===== src/rtl/dual_port_ram_arbiter.sv =====
// Shares one dual-port RAM (A: read/write, B: read-only) between two clients with
// round-robin write arbitration, same-address RAW deferral and fixed-latency read return.
module dual_port_ram_arbiter #(
    parameter int ADDR_WIDTH   = 6,
    parameter int DATA_WIDTH   = 16,
    parameter int READ_LATENCY = 1
) (
    input  logic                  clockPulse,
    input  logic                  resetN,
    input  logic                  req0,
    input  logic                  we0,
    input  logic [ADDR_WIDTH-1:0] addr0,
    input  logic [DATA_WIDTH-1:0] wdata0,
    output logic                  grant0,
    output logic                  rvalid0,
    output logic [DATA_WIDTH-1:0] rdata0,
    input  logic                  req1,
    input  logic                  we1,
    input  logic [ADDR_WIDTH-1:0] addr1,
    input  logic [DATA_WIDTH-1:0] wdata1,
    output logic                  grant1,
    output logic                  rvalid1,
    output logic [DATA_WIDTH-1:0] rdata1,
    output logic                  ramWriteEnable,
    output logic [ADDR_WIDTH-1:0] ramAddrA,
    output logic [ADDR_WIDTH-1:0] ramAddrB,
    output logic [DATA_WIDTH-1:0] ramWriteData,
    input  logic [DATA_WIDTH-1:0] ramDataA,
    input  logic [DATA_WIDTH-1:0] ramDataB
);
    localparam int PIPE_W = READ_LATENCY + 1;

    logic [1:0]                  req_c, we_c;
    logic [ADDR_WIDTH-1:0]       addr_c [2];
    logic [DATA_WIDTH-1:0]       wdata_c [2];

    logic [1:0]                  grant_q, grant_d;
    logic                        rr_ptr_q, rr_ptr_d;
    logic                        ram_we_q, ram_we_d;
    logic [ADDR_WIDTH-1:0]       ram_addr_a_q, ram_addr_a_d;
    logic [ADDR_WIDTH-1:0]       ram_addr_b_q, ram_addr_b_d;
    logic [DATA_WIDTH-1:0]       ram_wdata_q, ram_wdata_d;

    logic [1:0]                  elig, issue, rd_issue, wr_issue, rd_on_b;
    logic [1:0]                  rvalid_c;
    logic [1:0][DATA_WIDTH-1:0]  rdata_c;

    assign req_c      = {req1, req0};
    assign we_c       = {we1, we0};
    assign addr_c[0]  = addr0;
    assign addr_c[1]  = addr1;
    assign wdata_c[0] = wdata0;
    assign wdata_c[1] = wdata1;

    // A client granted in the current cycle sits out the next sampling edge.
    always_comb begin : arbitrate
        elig     = req_c & ~grant_q;
        issue    = elig;
        rr_ptr_d = rr_ptr_q;
        if (&elig) begin
            if (&we_c) begin
                issue    = rr_ptr_q ? 2'b10 : 2'b01;
                rr_ptr_d = ~rr_ptr_q;
            end else if ((we_c[0] ^ we_c[1]) && (addr_c[0] == addr_c[1])) begin
                issue    = we_c;
                rr_ptr_d = we_c[0];
            end
        end
    end

    assign rd_issue = issue & ~we_c;
    assign wr_issue = issue & we_c;
    assign grant_d  = issue;

    // Port A is taken by a write if there is one; a lone read otherwise uses A.
    always_comb begin : ram_ctrl
        ram_we_d     = 1'b0;
        ram_addr_a_d = ram_addr_a_q;
        ram_addr_b_d = ram_addr_b_q;
        ram_wdata_d  = ram_wdata_q;
        rd_on_b      = 2'b00;
        if (wr_issue[0]) begin
            ram_we_d     = 1'b1;
            ram_addr_a_d = addr_c[0];
            ram_wdata_d  = wdata_c[0];
        end else if (wr_issue[1]) begin
            ram_we_d     = 1'b1;
            ram_addr_a_d = addr_c[1];
            ram_wdata_d  = wdata_c[1];
        end
        if (&rd_issue) begin
            ram_addr_a_d = addr_c[0];
            ram_addr_b_d = addr_c[1];
            rd_on_b      = 2'b10;
        end else if (rd_issue[0]) begin
            if (|wr_issue) begin
                ram_addr_b_d = addr_c[0];
                rd_on_b[0]   = 1'b1;
            end else begin
                ram_addr_a_d = addr_c[0];
            end
        end else if (rd_issue[1]) begin
            if (|wr_issue) begin
                ram_addr_b_d = addr_c[1];
                rd_on_b[1]   = 1'b1;
            end else begin
                ram_addr_a_d = addr_c[1];
            end
        end
    end

    always_ff @(posedge clockPulse or negedge resetN) begin
        if (!resetN) begin
            grant_q      <= '0;
            rr_ptr_q     <= 1'b0;
            ram_we_q     <= 1'b0;
            ram_addr_a_q <= '0;
            ram_addr_b_q <= '0;
            ram_wdata_q  <= '0;
        end else begin
            grant_q      <= grant_d;
            rr_ptr_q     <= rr_ptr_d;
            ram_we_q     <= ram_we_d;
            ram_addr_a_q <= ram_addr_a_d;
            ram_addr_b_q <= ram_addr_b_d;
            ram_wdata_q  <= ram_wdata_d;
        end
    end

    // Per-client return pipe: tracks issued reads and which port will deliver the data.
    for (genvar gi = 0; gi < 2; gi++) begin : g_return
        logic [PIPE_W-1:0]     pend_q, pend_d;
        logic [PIPE_W-1:0]     on_b_q, on_b_d;
        logic                  rvalid_q, rvalid_d;
        logic [DATA_WIDTH-1:0] rdata_q, rdata_d;

        always_comb begin
            pend_d   = {pend_q[PIPE_W-2:0], rd_issue[gi]};
            on_b_d   = {on_b_q[PIPE_W-2:0], rd_on_b[gi]};
            rvalid_d = pend_q[PIPE_W-1];
            rdata_d  = rdata_q;
            if (pend_q[PIPE_W-1]) begin
                rdata_d = on_b_q[PIPE_W-1] ? ramDataB : ramDataA;
            end
        end

        always_ff @(posedge clockPulse or negedge resetN) begin
            if (!resetN) begin
                pend_q   <= '0;
                on_b_q   <= '0;
                rvalid_q <= 1'b0;
                rdata_q  <= '0;
            end else begin
                pend_q   <= pend_d;
                on_b_q   <= on_b_d;
                rvalid_q <= rvalid_d;
                rdata_q  <= rdata_d;
            end
        end

        assign rvalid_c[gi] = rvalid_q;
        assign rdata_c[gi]  = rdata_q;
    end

    assign grant0         = grant_q[0];
    assign grant1         = grant_q[1];
    assign rvalid0        = rvalid_c[0];
    assign rvalid1        = rvalid_c[1];
    assign rdata0         = rdata_c[0];
    assign rdata1         = rdata_c[1];
    assign ramWriteEnable = ram_we_q;
    assign ramAddrA       = ram_addr_a_q;
    assign ramAddrB       = ram_addr_b_q;
    assign ramWriteData   = ram_wdata_q;
endmodule


===== config.mk =====
export PLATFORM = asap7
export DESIGN_NAME = dual_port_ram_arbiter
export DESIGN_NICKNAME = d
export VERILOG_FILES = /design/src/rtl/dual_port_ram_arbiter.sv
export SDC_FILE = /design/constraint.sdc
export NUM_CORES = 1
export LEC_CHECK = 0
export ABC_AREA = 0
export BUFFER_PORTS_ARGS = -buffer_cell BUFx2_ASAP7_75t_R
export CAP_MARGIN = 20
export CORE_UTILIZATION = 40
export CORNER = BC
export DETAILED_ROUTE_END_ITERATION = 8
export PLACE_DENSITY = 0.67
export SETUP_SLACK_MARGIN = 50.0
export SYNTH_ARGS = -nofsm -noshare
export SYNTH_HDL_FRONTEND = slang
export SYNTH_SLANG_ARGS = --single-unit
export TNS_END_PERCENT = 30

===== constraint.sdc =====
# times in ps, capacitances in fF
create_clock -name clockPulse -period 360 [get_ports clockPulse]
set_input_delay 36 -clock clockPulse [delete_from_list [all_inputs] [get_ports clockPulse]]
set_output_delay 36 -clock clockPulse [all_outputs]
set_load 0.5 [all_outputs]

### Word level (Yosys, flattened, before mapping)

Index checks and enable logic that the tools add are counted.

* register bits after elaboration: 74
* bits in latches: 0
* bits in writable memories: 0
* memory bits (read-only): 0
* input bits: 82
* output and inout bits: 65
* word-level logic and storage cells: 62
* memories kept: 0

* add/subtract/negate cells: 0
* multiply operators: 0
* divide/modulo/power cells: 0
* magnitude comparators: 0
* eq/ne operators: 1
* shifts and indexed selects: 0
* multiplexer cells: 29
* bitwise logic cells: 7
* reduce and logical (&&, ||, !) cells: 11

Operator list (number)
* $mux 6: 12
* $mux 16: 4
* $mux 2: 5
* $mux 1: 8
* $reduce_and 2->1: 4
* $and 2x2->2: 3
* $eq 6x6->1: 1
* $reduce_bool 2->1: 3
* $not 2->2: 2
* $reduce_and 3->1: 1
* $reduce_bool 3->1: 1
* $reduce_or 2->1: 1
* $logic_and 1x1->1: 1
* $not 1->1: 1
* $xor 1x1->1: 1

### Depth between registers and ports, before layout

* depth after elaboration: 12
* mapped depth: 9
* mapped depth without buffers: 6

### Worst setup path after synthesis

No wires, ideal clock.

* path kind: register -> register
* start: register grant_q[0]
* end: register ram_addr_a_q[2] (netlist: ramAddrA[2])
* setup time: 14.8 ps
* data arrival time: 192.0 ps
* data required time: 345.2 ps
* path slack: 153.1 ps
* cell stages (with the launch flop): 9
* buffers on the path: 2
* period minus slack after synthesis: 206.9 ps
* cells stage by stage: DFFASRHQNx1 AND5x2 NOR2x2 OA31x2 BUFx6f OR2x2 BUFx6f OAI21x1 AO32x2

* word-level cells in the longest chain between the ends: 11
* elaborated cells on any way between the ends: 17
* those cells by class: 10 x mux; 4 x bitwise; 3 x reduce/logical

Ends and longest elaborated chain
* start, declared: line 37 `logic [1:0] grant_q, grant_d;`
* start signal, assigned: line 121 `grant_q <= grant_d;`
* $not 2->2 *: line 57 `elig = req_c & ~grant_q;`
* $and 2x2->2 *: line 57
* $reduce_and 2->1 *: line 60 `if (&elig) begin`
* $mux 2 *: line 60
* via grant_d[1]: line 37
* $and 2x2->2: line 72 `assign wr_issue = issue & we_c;`
* $mux 6: line 86 `end else if (wr_issue[1]) begin`
* $mux 6: line 82 `if (wr_issue[0]) begin`
* $mux 6: line 103 `if (|wr_issue) begin`
* $mux 6: line 102 `end else if (rd_issue[1]) begin`
* $mux 6: line 95 `end else if (rd_issue[0]) begin`
* $mux 6 *: line 91 `if (&rd_issue) begin`
* via ram_addr_a_d[2]: line 40 `logic [ADDR_WIDTH-1:0] ram_addr_a_q, ram_addr_a_d;`
* end signal, assigned: line 124 `ram_addr_a_q <= ram_addr_a_d;`
* end, declared: line 40

Mark *: on every way through the listed nets, which the timed path passes. The rest lies on a longest branch.
A chain may end at the register's enable or synchronous reset.

### Worst setup path after layout

* start: register grant_q[0]
* end: register ram_addr_b_q[5] (netlist: ramAddrB[5])

* word-level cells in the longest chain between the ends: 9
* elaborated cells on any way between the ends: 15
* those cells by class: 5 x mux; 4 x bitwise; 6 x reduce/logical

Ends and longest elaborated chain
* $not 2->2 *: line 57
* $and 2x2->2 *: line 57
* $mux 2: line 64 `end else if ((we_c[0] ^ we_c[1]) && (addr_c[0] == addr_c[1])) begin`
* $mux 2: line 61 `if (&we_c) begin`
* $mux 2 *: line 60
* $and 2x2->2 (on tied branches): line 71, 72
* $reduce_and 2->1 or $reduce_or 2->1 (tied branches): line 91, 96, 103
* $reduce_bool 3->1 (no line) or $reduce_bool 2->1 (tied branches)
* $reduce_and 2->1 (no line)
* end signal, assigned: line 125 `ram_addr_b_q <= ram_addr_b_d;`
* end, declared: line 41 `logic [ADDR_WIDTH-1:0] ram_addr_b_q, ram_addr_b_d;`

Mark *: on every way between the ends. The rest lies on a longest branch, timed or not.

==> summary.txt <==
Hpwl dp: 1.070 mm
DRT antenna net count: 0
LEAKAGE: 38.51 nW
Avg Inst Size Synth: 0.1370 um2
Reg2Reg Launch Point: grant_q[0]$_DFF_PN0_
Synth async-reset ratio: 100.0%
Clock period minus worst slack: 221.0 ps
Placed cells: 732
Top cell type's share of synthesized area: 46.42%
Standard-cell rows: 45
Post-route design area: 78.18 um2
Clock skew: 2.836 ps
Setup TNS: 0 ps
First-pass GRT wire length: 2.262 mm
Primary FF master, synth: DFFASRHQNx1
Fin cells: 761
DR vias: 4818
Root Buffer: BUFx4
Total number of yosys warnings: 1
Most common cell in the netlist: AND2x2
Largest net degree at the start of global routing: 61
CTS buffer count: 9
Setup crit start: grant_q[0]$_DFF_PN0_
Fin worst setup slack: 139.0 ps
Place WS: 126.7 ps
Initial core utilization: 40.58%
Die Ht: 14.29 um
Critical Path AT: 255 ps
PwrDens: 12400 nW/um2
Worst skew pair latency: 47 ps
Final Max Tran Viols: 0
CTS clk-pin slew, worst paths: 17 ps
Max transition margin: 31.84%
DP Area: 75.22 um2
Synth Register Bits: 74
Core box area: 148.9 um2
Area Growth Syn to Fin: 29.36%
I/O Buffers: 146
WL per Instance: 1.887 um
WP data required: 394 ps
Fmax: 4526 MHz
H-tree levels: 3
Reg-to-reg slack, setup: 139 ps
R2R depth: 6
Final core utilization: 52.49%
Drt pass-1 iters: 2
Vias per cell: 6.331
Fin nets: 748
Setup Fix Bufs, Post-CTS: 0
Tot GR Track Use: 8.594%
Synth Cell Area: 60.43 um2
Share of layout cells above drive strength 1: 45.16%
Critical Path End Type: flip-flop
Ant. Diodes: 0
Status: complete, no violations
DR iter-0 viols: 109
Post-Route WL: 1.436 mm
Maximum root-to-sink buffer count: 2
Most frequent cells after synthesis: AND2x2, INVx1, AO21x1
Yosys cell types: 30
Sequential-to-total area share from yosys stat: 46.42%
Startpoint types: flip-flop
Period Utilization, post-route: 61.38%
# setup viols final: 0
CP Class: flip-flop to flip-flop
Worst min-delay path class: primary input to flip-flop
Top cells by area, synth: DFFASRHQNx1, AND2x2, AO21x1
Leading area contributor after synthesis: DFFASRHQNx1
Crit Path Max Fanout: 12
Gpl congestion: 0.5462
Max-cap violations: 0
DR DRC count: 0
Die width: 14.29 um
VDD IR max: 2.351 mV
Ports: 147
RSZ-0062 raised after global routing: no
CTS tree: built
Die area: 204.2 um2
Synth Instances: 441
CTS Sinks: 74
Vias in the first global route: 4620
Fin. Hold Viols: 0
Crit path capture: ramAddrB[5]$_DFFE_PN0P_
Reg2reg end: ramAddrB[5]$_DFFE_PN0P_
Worst-margin pin slew: 218.1 ps
Total grt overflow: 0
==> worst min path at each step <==
stage | start | to | slack (ps) | cells after the start
2_1_floorplan | resetN | g_return[0].on_b_q[0]$_DFF_PN0_ | 19 | 0
3_3_place_gp | g_return[1].on_b_q[0]$_DFF_PN0_ | g_return[1].on_b_q[1]$_DFF_PN0_ | 31 | 1
3_5_place_dp | g_return[1].on_b_q[0]$_DFF_PN0_ | g_return[1].on_b_q[1]$_DFF_PN0_ | 31 | 1
4_1_cts | wdata1[10] | ramWriteData[10]$_DFFE_PN0P_ | 0.6 | 2
5_1_grt | wdata1[14] | ramWriteData[14]$_DFFE_PN0P_ | 0.1 | 2
6_report | wdata1[14] | ramWriteData[14]$_DFFE_PN0P_ | 3 | 2
==> layer usage <==
layer  GRT usage [%]  vias to the layer above  wire, um
M3             16.67                      333       664
M7                 0                        -         0
M5             2.710                        0        56
M6                 0                        0         0
M1                 -                     1818         -
M4             3.690                       63       165
M2             19.04                     2604       548
==> kinds of logic after synthesis <==
kind of cell / synth area share (%)
DFF: 46.42
xor gates and xnor gates: 1.592
AOI/OAI and AO/OA: 22.27
buffers and inverters: 8.733
other: 0.07238
and+or+nand+nor: 20.92
==> flip-flops by register name, indices dropped and copies added, names as in the netlist <==
register,cells
rr_ptr_q,1
ramAddrB,6
rdata0,16
g_return.on_b_q,4
rvalid1,1
rvalid0,1
ramAddrA,6
ramWriteEnable,1
ramWriteData,16
g_return.pend_q,4
grant_q,2
rdata1,16
==> what timing repair did <==
action | 4_1_cts | 5_1_grt
gates resized for setup | 0 | 0
hold buffers | 0 | 13
hold endpoints to repair | 0 | 13
setup endpoints to repair | 0 | 0
==> cells in the final DEF, fill, tap and decap left out, types with 6 or more instances in the layout <==
cell type / n
AO221x1: 16
AO21x1: 75
TIEHIx1: 74
NOR2x1: 6
AND2x2: 82
DFFASRHQNx1: 74
OA31x2: 7
OA22x2: 7
INVx1: 77
BUFx2: 162
BUFx4: 9
AND3x1: 22
NAND2x1: 12
XOR2x2: 6
==> where the power goes <==
group	internal (W)	switching, W	total (W)	leakage (nW)
Combinational	0.000204	0.000145	0.000349	28.4
Clock	0.000138	0.000105	0.000243	1.65
Sequential	0.000345	0.0000332	0.000378	8.46
==> critical path: stages (launching register included) <==
cell and delay [ps]:
DFFASRHQNx1 56, NAND2x1 24, AOI21x1 22, INVx1 8, OR3x1 53, NAND2x1 18, OA31x2 23
==> cell type report <==
| cell class | count | area (um2) |
|---|---|---|
| sequential | 74 | 28.05 |
| tap | 90 | 2.624 |
| inverter | 78 | 3.426 |
| multi-input combinational | 268 | 27.06 |
| fill | 784 | 70.76 |
| timing repair buffer | 161 | 11.77 |
| clock buffer | 16 | 2.012 |
| tie | 74 | 3.237 |
==> per-stage QoR <==
step	hold slack [ps]	total power [W]
finish	3.269	0.0009698
global route	0.1354	0.001007
CTS	0.5946	0.0009736
detailed placement	31.12	0.0007310
global placement	31.02	0.0007282
floorplan	19.10	0.0006122
(Power assumes the default switching activity.)
